[config.mk]
export PLATFORM = asap7
export DESIGN_NAME = via_interface_adapter
export DESIGN_NICKNAME = d
export VERILOG_FILES = /design/src/rtl/via_interface_adapter.sv
export SDC_FILE = /design/constraint.sdc
export NUM_CORES = 1
export LEC_CHECK = 0
export BUFFER_PORTS_ARGS = -buffer_cell BUFx2_ASAP7_75t_R
export CORE_UTILIZATION = 54
export CORNER = WC
export DETAILED_ROUTE_END_ITERATION = 7
export PLACE_DENSITY = 0.79
export SLEW_MARGIN = 20
export SYNTH_ARGS = -nofsm -noshare
export SYNTH_HDL_FRONTEND = slang
export SYNTH_SLANG_ARGS = --single-unit
export TNS_END_PERCENT = 100
[constraint.sdc]
# times in ps, capacitances in fF
create_clock -name clk -period 380 [get_ports clk]
set_input_delay 57 -clock clk [delete_from_list [all_inputs] [get_ports clk]]
set_output_delay 57 -clock clk [all_outputs]
set_load 5 [all_outputs]
[src/rtl/via_interface_adapter.sv]
// Parallel I/O and timer peripheral for the 6502 bus window 0x0800-0x080F.
// Two 8-bit ports with per-bit direction, a 16-bit free-running down-counter
// and a polled interrupt-flag register. The bus has no strobe: every clock edge
// with chip_en high writes data_in into the selected writable register.
module via_interface_adapter (
    input  logic       clk,
    input  logic       reset,
    input  logic [7:0] port_a_in,
    output logic [7:0] port_a_out,
    input  logic [7:0] port_b_in,
    output logic [7:0] port_b_out,
    input  logic [7:0] data_in,
    output logic [7:0] data_out,
    input  logic [3:0] register_select,
    input  logic       chip_en
);

    localparam logic [3:0] AddrIrb    = 4'h0;
    localparam logic [3:0] AddrIra    = 4'h1;
    localparam logic [3:0] AddrDdrb   = 4'h2;
    localparam logic [3:0] AddrDdra   = 4'h3;
    localparam logic [3:0] AddrOrb    = 4'h4;
    localparam logic [3:0] AddrOra    = 4'h5;
    localparam logic [3:0] AddrT1LLo  = 4'h6;
    localparam logic [3:0] AddrT1LHi  = 4'h7;
    localparam logic [3:0] AddrT1CLo  = 4'h8;
    localparam logic [3:0] AddrT1CHi  = 4'h9;
    localparam logic [3:0] AddrIfr    = 4'hA;
    localparam logic [3:0] AddrIfrClr = 4'hB;
    localparam logic [3:0] AddrIer    = 4'hC;

    logic [7:0]  ddra_q, ddra_d;
    logic [7:0]  ddrb_q, ddrb_d;
    logic [7:0]  ora_q, ora_d;
    logic [7:0]  orb_q, orb_d;
    logic [7:0]  latch_lo_q, latch_lo_d;
    logic [7:0]  latch_hi_q, latch_hi_d;
    logic [15:0] cnt_q, cnt_d;
    logic        run_q, run_d;
    logic        ifr_q, ifr_d;
    logic        ier_q, ier_d;

    logic wr_ddra, wr_ddrb, wr_ora, wr_orb;
    logic wr_lat_lo, wr_lat_hi, wr_ifr_clr, wr_ier;
    logic timeout;
    logic [7:0] ira, irb;
    logic [7:0] rdata;

    assign wr_ddrb    = chip_en && (register_select == AddrDdrb);
    assign wr_ddra    = chip_en && (register_select == AddrDdra);
    assign wr_orb     = chip_en && (register_select == AddrOrb);
    assign wr_ora     = chip_en && (register_select == AddrOra);
    assign wr_lat_lo  = chip_en && (register_select == AddrT1LLo);
    assign wr_lat_hi  = chip_en && (register_select == AddrT1LHi);
    assign wr_ifr_clr = chip_en && (register_select == AddrIfrClr);
    assign wr_ier     = chip_en && (register_select == AddrIer);

    // Counter sitting at zero while running is the expiry event.
    assign timeout = run_q && (cnt_q == 16'h0000);

    // Register-file next state: plain overwrite on a selected edge.
    always_comb begin
        ddra_d     = wr_ddra   ? data_in : ddra_q;
        ddrb_d     = wr_ddrb   ? data_in : ddrb_q;
        ora_d      = wr_ora    ? data_in : ora_q;
        orb_d      = wr_orb    ? data_in : orb_q;
        latch_lo_d = wr_lat_lo ? data_in : latch_lo_q;
        latch_hi_d = wr_lat_hi ? data_in : latch_hi_q;
        ier_d      = wr_ier    ? data_in[0] : ier_q;
    end

    // Timer and flag next state; a latch-high write beats the reload, set beats clear.
    always_comb begin
        cnt_d = cnt_q;
        run_d = run_q;
        if (wr_lat_hi) begin
            cnt_d = {data_in, latch_lo_q};
            run_d = 1'b1;
        end else if (run_q) begin
            cnt_d = timeout ? {latch_hi_q, latch_lo_q} : (cnt_q - 16'd1);
        end

        ifr_d = ifr_q;
        if (timeout) begin
            ifr_d = 1'b1;
        end else if (wr_ifr_clr && data_in[0]) begin
            ifr_d = 1'b0;
        end
    end

    // State update with synchronous reset taking priority over everything.
    always_ff @(posedge clk) begin
        if (reset) begin
            ddra_q     <= 8'h00;
            ddrb_q     <= 8'h00;
            ora_q      <= 8'h00;
            orb_q      <= 8'h00;
            latch_lo_q <= 8'h00;
            latch_hi_q <= 8'h00;
            cnt_q      <= 16'h0000;
            run_q      <= 1'b0;
            ifr_q      <= 1'b0;
            ier_q      <= 1'b0;
        end else begin
            ddra_q     <= ddra_d;
            ddrb_q     <= ddrb_d;
            ora_q      <= ora_d;
            orb_q      <= orb_d;
            latch_lo_q <= latch_lo_d;
            latch_hi_q <= latch_hi_d;
            cnt_q      <= cnt_d;
            run_q      <= run_d;
            ifr_q      <= ifr_d;
            ier_q      <= ier_d;
        end
    end

    // Output pins drive only the bits configured as outputs.
    assign port_a_out = ora_q & ddra_q;
    assign port_b_out = orb_q & ddrb_q;

    // Input read-back merges driven bits with pin state on input bits.
    assign ira = (ora_q & ddra_q) | (port_a_in & ~ddra_q);
    assign irb = (orb_q & ddrb_q) | (port_b_in & ~ddrb_q);

    // Combinational read mux; unmapped and write-only addresses read zero.
    always_comb begin
        rdata = 8'h00;
        case (register_select)
            AddrIrb:   rdata = irb;
            AddrIra:   rdata = ira;
            AddrDdrb:  rdata = ddrb_q;
            AddrDdra:  rdata = ddra_q;
            AddrOrb:   rdata = orb_q;
            AddrOra:   rdata = ora_q;
            AddrT1LLo: rdata = latch_lo_q;
            AddrT1LHi: rdata = latch_hi_q;
            AddrT1CLo: rdata = cnt_q[7:0];
            AddrT1CHi: rdata = cnt_q[15:8];
            AddrIfr:   rdata = {ifr_q & ier_q, 6'b000000, ifr_q};
            AddrIer:   rdata = {7'b0000000, ier_q};
            default:   rdata = 8'h00;
        endcase
    end

    assign data_out = chip_en ? rdata : 8'h00;

endmodule

==> impl_summary.md, run 1 <==
Global route
The via count of the first global-routing pass is 4794. The pin count of the biggest net entering global routing is 23. The combined global-route utilization of all metal layers is 11.1%. The global-route wire length before repair is 2360 um. The total grt overflow is 0.

Critical path
The number of cells traversed by the worst register-to-register path is 6. In this design, the stage delay of the slowest critical-path cell is 105 ps. The buffering stage count on the worst path with inverters included is 1. The type of the worst setup path is reg -> out.

The kind of start point of the critical path is a flip-flop. Along the worst path, the maximum fanout reaches 3. The slowest stage of the critical path belongs to the cell DFFHQNx1_ASAP7_75t_R.

The data required time of the critical path is 323 ps. Walking the worst path, the cells encountered are NOR2x2 > AOI21x1 > OAI22x1 > OR5x1 > AND2x2 > BUFx6f. The reg-to-reg endpoint is cnt_q[8].

Across all register-to-register paths, the minimum setup slack is -17 ps. The arrival time of data at the critical path endpoint is 408 ps. The family with the most delay on the worst path is simple AND/OR/NAND/NOR gates. The startpoint identified for the worst register-to-register timing path is cnt_q[3]. The worst setup path is captured at an output port.

Die
The number of standard-cell rows in the floorplan is 40. The die boundary height is 13.1 um. The horizontal die dimension is 13.1 um. In this run the standard cell core region covers 119 um2. In this run the count of I/O pins placed on the die edge is 55.

The initial core utilization is 55.7%. The die covers 171 um2.

Route
The overall routed net length is 1510 um. The number of vias per cell after detailed routing is 7.61. The average wire per cell in the routed design is 2.21 um. After the first detailed-routing iteration, the DRC count stood at 144.

The detailed router placed 5177 vias in this run. For this run, design rule violations remaining after detail routing come to 0. The residual antenna-violating net count after detailed routing is 0.

For this run, the detailed router's first-pass iteration total came to 4.

CTS
The root buffer cell chosen for the clock tree is BUFx4_ASAP7_75t_R. In this run, CTS created clock tree buffers numbering 9. The latest clock arrival within the worst-skew pair is 92 ps. The maximum clock insertion buffer count is 2.

The number of sinks driven by the clock tree is 67. In this run the number of H-tree levels came out at 3. The TritonCTS clock tree is done. The clock slew at the register clock pins of the worst setup and hold paths is 33 ps.

Yosys
The cell area after technology mapping is 66.3 um2. The sequential-to-total area share from yosys stat is 29.5%. The number of register bits inferred by synthesis is 67. The post-synthesis cell type count is 38. Dividing the synthesized area by the synthesized cell count gives 0.127 um2.

The proportion of register bits with asynchronous set or reset after synthesis is 0%. The leading register cell type out of synthesis is DFFHQNx1_ASAP7_75t_R. For this run, the number of Yosys warnings is 1. The number of cells produced by synthesis is 521.

The number of nets in the synthesized netlist is 552.

Timing
The count of final setup violators is 17. The smallest clock period supported by the final layout is computed as 465 ps. The worst slew margin relative to its limit is 61.7%. The tightest hold path in the finished design has a slack of 8.97 ps. After layout, the worst setup slack is -85.3 ps.

The total count of hold-check failures in the final report is 0. The timing-limited maximum frequency is 2150 MHz. The actual transition at the worst max-transition pin is 123 ps. The final critical path takes up 122% of the cycle.

Setup repair after global routing could not meet its margin everywhere. The aggregate negative setup slack is -618 ps. The total count of max-transition violations in the final report is 0. Across the routed clock network, the largest skew measured is 5.74 ps.

Placed design
The number of buffers inserted by port buffering is 54. The total placed cells including tap cells is 640. The final RePlAce weighted congestion is 0.617. The total half-perimeter wirelength after legalization and detailed placement is 1120 um.

Pwr
The switching power summed over all nets is 0.101 mW. The sequential share of power is 47.5%. The leakage dissipation is 1080 nW. Net switching is 27.4% of the power. The fraction of power consumed by the clock network is 29.3%.

The internal power of the cells is 0.267 mW. The total power per unit cell area is 4970 nW/um2. The part of the power in combinational logic is 23.2%.

The worst-case IR drop observed on VDD is 0.00193 V.

Final layout
Relative to the synthesized area, the layout overhead comes to 12.0%. The final antenna diode count is 0. The post-layout instance count excluding filler cells is 680. Cells with a size suffix above 1 make up 48.7% of the layout. For this run, the share of the core covered by cells in the final layout is 62.4%.

The final net count is 627.

Run status
The flow ran to the end, but the final reports show violations. The checks that failed: negative setup slack.

Min path
The path class of the lowest-slack min-delay path is in -> reg. Counting instances, the worst hold path has a depth of 3. For hold timing, the worst endpoint is cnt_q[8].

The launch instance of the worst min-delay path is reset.

Job
The max capacitance violation total is 0.
[Yosys cell counts, types with 6 or more instances]
| cell type | count | area (um2) |
|---|---|---|
| OA222x2_ASAP7_75t_R | 6 | 1.05 |
| AND4x1_ASAP7_75t_R | 13 | 1.33 |
| AND2x2_ASAP7_75t_R | 10 | 0.875 |
| AO21x1_ASAP7_75t_R | 11 | 0.962 |
| AND3x1_ASAP7_75t_R | 13 | 1.14 |
| OA21x2_ASAP7_75t_R | 11 | 1.12 |
| AOI21x1_ASAP7_75t_R | 15 | 1.75 |
| BUFx3_ASAP7_75t_R | 36 | 3.15 |
| INVx1_ASAP7_75t_R | 32 | 1.40 |
| AO22x1_ASAP7_75t_R | 7 | 0.919 |
| OR4x1_ASAP7_75t_R | 12 | 1.22 |
| BUFx6f_ASAP7_75t_R | 24 | 3.50 |
| NOR2x1_ASAP7_75t_R | 25 | 2.19 |
| OAI22x1_ASAP7_75t_R | 22 | 3.21 |
| OA211x2_ASAP7_75t_R | 51 | 5.95 |
| OR2x2_ASAP7_75t_R | 11 | 0.962 |
| NAND2x1_ASAP7_75t_R | 66 | 5.77 |
| DFFHQNx1_ASAP7_75t_R | 67 | 19.5 |
| BUFx2_ASAP7_75t_R | 33 | 2.41 |
| OR3x1_ASAP7_75t_R | 9 | 0.787 |
| AO32x1_ASAP7_75t_R | 7 | 0.816 |
[area by class of cell]
type | count | area [um2]
fill | 588 | 44.7
clock buffer | 14 | 1.46
tap | 80 | 2.33
inverter | 32 | 1.41
timing repair buffer | 160 | 13.7
clock inverter | 1 | 0.0729
sequential | 67 | 19.5
multi-input combinational | 326 | 35.8
[cells in the final DEF (no fill, tap or decap), types with 3 or more instances in the layout]
cell	n
AND2x2_ASAP7_75t_R	9
AND3x1_ASAP7_75t_R	13
AND4x1_ASAP7_75t_R	13
AO21x1_ASAP7_75t_R	11
AO221x2_ASAP7_75t_R	3
AO22x1_ASAP7_75t_R	7
AO32x1_ASAP7_75t_R	7
AOI21x1_ASAP7_75t_R	15
BUFx2_ASAP7_75t_R	116
BUFx3_ASAP7_75t_R	22
BUFx4_ASAP7_75t_R	9
BUFx4f_ASAP7_75t_R	4
BUFx6f_ASAP7_75t_R	23
DFFHQNx1_ASAP7_75t_R	67
INVx1_ASAP7_75t_R	31
NAND2x1_ASAP7_75t_R	65
NAND2x2_ASAP7_75t_R	3
NOR2x1_ASAP7_75t_R	23
OA211x2_ASAP7_75t_R	51
OA21x2_ASAP7_75t_R	11
OA222x2_ASAP7_75t_R	6
OA22x2_ASAP7_75t_R	4
OAI21x1_ASAP7_75t_R	4
OAI22x1_ASAP7_75t_R	22
OR2x2_ASAP7_75t_R	11
OR3x1_ASAP7_75t_R	9
OR4x1_ASAP7_75t_R	10
OR5x1_ASAP7_75t_R	5
XNOR2x2_ASAP7_75t_R	5
[worst register-to-register path, stage by stage (launching register included)]
cell and delay (ps):
DFFHQNx1_ASAP7_75t_R 88, AND5x2_ASAP7_75t_R 70, BUFx3_ASAP7_75t_R 31, AND4x1_ASAP7_75t_R 52, XNOR2x2_ASAP7_75t_R 58, OR4x1_ASAP7_75t_R 60
AOI21x1_ASAP7_75t_R 19
[how the worst max path moves through the flow]
stage	startpoint	to	cells past startpoint
4_1_cts	ddra_q[6]	data_out[6]	6
6_report	ddra_q[6]	data_out[6]	6
3_5_place_dp	register_select[0]	data_out[3]	8
3_3_place_gp	register_select[0]	data_out[2]	8
2_1_floorplan	cnt_q[0]	cnt_q[6]	7
5_1_grt	ddra_q[6]	data_out[6]	6
[power groups by stage]
stage,Sequential [mW],Clock [mW],Combinational [mW]
finish,0.175,0.108,0.0857
global placement,0.182,0,0.0785
global route,0.176,0.114,0.0889
detailed placement,0.182,0,0.0796
floorplan,0.183,0,0.0639
CTS,0.175,0.108,0.0830
[kinds of logic after synthesis]
logic type	synth area share (%)
xor gates and xnor gates	1.45
and+or+nand+nor	24.7
AOI/OAI and AO/OA	27.0
buffers and inverters	17.4
DFF	29.5
[layer usage]
| metal | wire [um] | GRT usage [%] | vias to the layer above |
|---|---|---|---|
| M1 | - | - | 1961 |
| M2 | 528 | 24.6 | 2797 |
| M3 | 743 | 22.4 | 371 |
| M4 | 185 | 3.40 | 48 |
| M5 | 48 | 3.64 | 0 |
| M6 | 0 | 0 | 0 |
| M7 | 0 | 0 | - |
[what timing repair did]
item	CTS	global route
endpoints found under the hold margin	1	0
gates resized for setup	40	4
pin swaps	23	9
hold buffers	1	0
endpoints found under the setup margin	23	25
setup buffers	13	9
gates cloned	2	0
[registers in the layout, summed over array words and instances (netlist names)]
name and flops:
orb_q 8, cnt_q 16, ier_q 1, ifr_q 1, ddrb_q 8, run_q 1, ora_q 8, latch_hi_q 8
latch_lo_q 8, ddra_q 8
[stage by stage]
stage	power, mW	worst slack [ps]	area [um2]
floorplan	0.246	-49.7	67.0
global placement	0.260	-67.5	69.6
detailed placement	0.261	-72.8	69.6
CTS	0.366	-87.5	73.5
global route	0.378	-100	74.2
finish	0.369	-85.3	74.2
(Power assumes the default switching activity.)
==> inputs of run 2 (changes only) <==
--- a/config.mk
+++ b/config.mk
@@ -8,8 +8,9 @@
 export BUFFER_PORTS_ARGS = -buffer_cell BUFx2_ASAP7_75t_R
 export CORE_UTILIZATION = 54
 export CORNER = WC
+export CTS_BUF_LIST = BUFx8_ASAP7_75t_R
 export DETAILED_ROUTE_END_ITERATION = 7
-export PLACE_DENSITY = 0.79
+export PLACE_DENSITY = 0.76
 export SLEW_MARGIN = 20
 export SYNTH_ARGS = -nofsm -noshare
 export SYNTH_HDL_FRONTEND = slang
==> constraint.sdc (replaced) <==
# times in ps, capacitances in fF
create_clock -name clk -period 590 [get_ports clk]
set_input_delay 88.5 -clock clk [delete_from_list [all_inputs] [get_ports clk]]
set_output_delay 88.5 -clock clk [all_outputs]
set_load 5 [all_outputs]
==> run 2 against run 1 <==
  * The flow now finishes without violations
  * First-iteration DRC count is 64% lower
  * Hold slack better by 29 ps
  * Core utilization is 7.9 points lower
  * Clock-buffer cell count is 5 lower
  * Die area stayed put
  * Routed wire length is 7.2% lower
  * Final cell count is 15% lower
  * Global-route usage is 0.88 points lower
  * Clock power is 23% lower
  * Sequential power is 34% lower
  * Design area is 13% lower
==> impl_summary.md, run 2 (synthesized netlist as in run 1, its figures left out) <==
Route
The detailed-routed wire length on M4 came to 140 um (-24%). The M3 wire length came to 685 um (-7.8%). The via total after detailed routing came to 4667 (-9.9%). The residual antenna-violating net count after detailed routing is 0 (unchanged).

The overall routed net length was 1400 um (-7.2%). The initial DRC count was 52 (-64%). The final routed DRC violation total is 0 (unchanged). The post-route M2 wirelength is 532 um (+0.76%). The number of vias per cell after detailed routing is 8.06 (+5.9%). The detailed-routing iteration count for the pre-antenna-repair pass came to 4 (unchanged). The average wire per cell in the routed design is 2.41 um (+9.0%).

Critical path
Among all stages on the critical path, the largest delay is contributed by OR3x1_ASAP7_75t_R. The maximum fanout encountered on the critical timing path is 13 (+10). The type of destination of the critical path is an output port. The signal on the critical path passes through BUFx2 > INVx1 > OR3x1 > BUFx2 > OAI22x1 > OR3x1 > OA21x2 > BUFx2. The critical path is of the in -> out type. The number of cells traversed by the worst register-to-register path is 5 (-1). The highest cell delay on the worst timing path came to 89 ps (-16 ps). The arrival time of data at the critical path endpoint is 473 ps (+64 ps).

The kind of start point of the critical path is an input port. The buffering stage count on the worst path with inverters included is 4 (+3). The family with the most delay on the worst path is buffers and inverters. The instance count on the critical path is 8 (+2). The data required time of the critical path is 501 ps (+178 ps). The cell type with the highest occurrence count on the critical path is BUFx2_ASAP7_75t_R.

CTS
The post-cts hold buffer count is 0 (-1). The maximum level of the CTS H-tree is 3 (unchanged). The tree is rooted in a BUFx8_ASAP7_75t_R. The maximum clock insertion buffer count was 2 (unchanged). The clock buffer count from CTS is 9 (unchanged).

The latest clock arrival within the worst-skew pair was 76 ps (-17 ps). TritonCTS built the clock tree. The clock slew at the register clock pins of the worst setup and hold paths is 22 ps (-12 ps). The quantity of gates resized following cts is 0 (-100%). The number of sinks driven by the clock tree is 67 (unchanged). The number of buffers inserted by post-CTS setup repair came to 0 (-13).

Die
The initial core utilization was 55.7% (unchanged). The top-level port count came to 55 (unchanged). The core box area is 119 um2 (unchanged). The number of standard-cell rows in the floorplan came to 40 (unchanged). The area of the die is 171 um2 (unchanged). The horizontal die dimension is 13.1 um (unchanged). The die boundary height is 13.1 um (unchanged).

Pwr
The part of the power in combinational logic is 17.7% (-5.5 points). The fraction of power consumed by the clock network is 34.5% (+5.2 points). The leakage dissipation was 857 nW (-21%). The largest voltage drop on the vdd net is 0.00160 V (-17%). The internal power of the cells is 0.175 mW (-34%). The total power per unit cell area came to 3720 nW/um2 (-25%). The switching power summed over all nets is 0.0655 mW (-35%). The proportion of total power due to net switching came to 27.1% (-0.31 points). The sequential share of power is 47.8% (+0.3 points).

Timing
The total count of max-transition violations in the final report was 0 (unchanged). The post-route clock skew is 4.19 ps (-1.55 ps). Of the available clock period, the critical path in the final layout requires 95.1%.

Static timing analysis puts the maximum clock frequency at 1780 MHz. The worst slew margin relative to its limit is 48.0% (-14 points). The aggregate negative setup slack is 0 ps (+618 ps). The total count of hold-check failures in the final report came to 0 (unchanged). The actual transition at the worst max-transition pin is 166 ps (+43.9 ps). The minimum setup slack in the final design is 28.9 ps (+114 ps). Setup repair after global routing left no endpoint under its margin.

The minimum clock period is 561 ps. The count of final setup violators came to 0 (-17).

Final layout
The final antenna diode count was 0 (unchanged). The largest register by flop count is cnt_q. The leading cell type in the layout, fill and taps excluded is DFFHQNx1_ASAP7_75t_R. Relative to the synthesized area, the layout overhead comes to -2.09%. The number of flip-flops under the largest register name is 16 (unchanged). The post-layout instance count excluding filler cells is 579 (-15%). The share of post-route cells with drive strength above 1 is 36.7% (-12 points). Leaving out fill and tap cells, the most frequent cells in the layout are DFFHQNx1_ASAP7_75t_R, NAND2x1_ASAP7_75t_R, BUFx2_ASAP7_75t_R.

The cell area after layout is 64.9 um2 (-13%). The final net count is 525 (-16%).

Placed design
The number of buffers inserted by port buffering is 54 (unchanged). The placement-stage cell area was 62.9 um2 (-9.8%). The worst slack at placement came to 34.6 ps (+107 ps).

The total placed cells including tap cells was 563 (-12%). The total half-perimeter wirelength after legalization and detailed placement is 1030 um (-8.1%). The final RePlAce weighted congestion was 0.602 (-2.4%).

Global route
The via count of the first global-routing pass is 4215 (-12%). The global-route wire length before repair is 2180 um (-7.3%). The total grt overflow is 0 (unchanged). The combined global-route utilization of all metal layers is 10.2% (-0.88 points).

The pin count of the biggest net entering global routing was 41 (+78%).

Min path
The path class of the tightest hold or removal check is in -> reg. The depth of the worst hold-timing path came to 2 (-1).

Run status
The flow ran to the end, and the final reports show no timing, DRC or antenna violations.

Job
The max capacitance violation total is 0 (unchanged).
## run 2: cell count changes in the layout (fill, tap and decap cells not counted), moves of 3 or more
cell / before / now
BUFx2_ASAP7_75t_R: 116 / 57
BUFx4f_ASAP7_75t_R: 4 / 0
INVx2_ASAP7_75t_R: 1 / 4
BUFx8_ASAP7_75t_R: 0 / 9
BUFx3_ASAP7_75t_R: 22 / 1
BUFx4_ASAP7_75t_R: 9 / 0
BUFx6f_ASAP7_75t_R: 23 / 0
## run 2: power by group through the flow
stage | Combinational [mW] | Clock (mW) | Sequential (mW)
CTS | 0.0423 | 0.0832 | 0.115
global placement | 0.0416 | 0 | 0.119
floorplan | 0.0408 | 0 | 0.118
global route | 0.0445 | 0.0868 | 0.116
detailed placement | 0.0421 | 0 | 0.119
finish | 0.0427 | 0.0832 | 0.115
## run 2: path summary, 6_finish.rpt
path	startpoint	to	slack, ps
setup / recovery	register_select[2]	data_out[1]	29
hold / removal	reset	cnt_q[8]	38
setup reg to reg	cnt_q[0]	cnt_q[3]	132
hold reg to reg	latch_hi_q[7]	latch_hi_q[7]	112
## run 2: layer usage
metal	up-vias	share of wire [%]	global-route usage, %
M1	1756	-	-
M2	2555	38	23.4
M6	0	0	0
M7	-	0	0
M4	38	10	2.83
M5	0	2.8	2.85
M3	318	49	20.5
## run 2: metrics by stage
stage / power (mW) / util [%] / hold slack, ps
finish: 0.241 / 54.5 / 37.8
global route: 0.247 / 54.5 / 37.0
CTS: 0.241 / 54.5 / 37.5
detailed placement: 0.161 / 52.8 / 111
global placement: 0.160 / 52.8 / 109
floorplan: 0.158 / - / 79.8
## run 2: layout make-up
class / instances / area [um2]
clock buffers: 9 / 1.57
clock inverters: 7 / 0.437
fillers: 626 / 54.1
inverters: 32 / 1.41
multi-input cells: 325 / 35.2
flip-flops and latches: 67 / 19.5
well taps: 80 / 2.33
repair buffers: 59 / 4.36
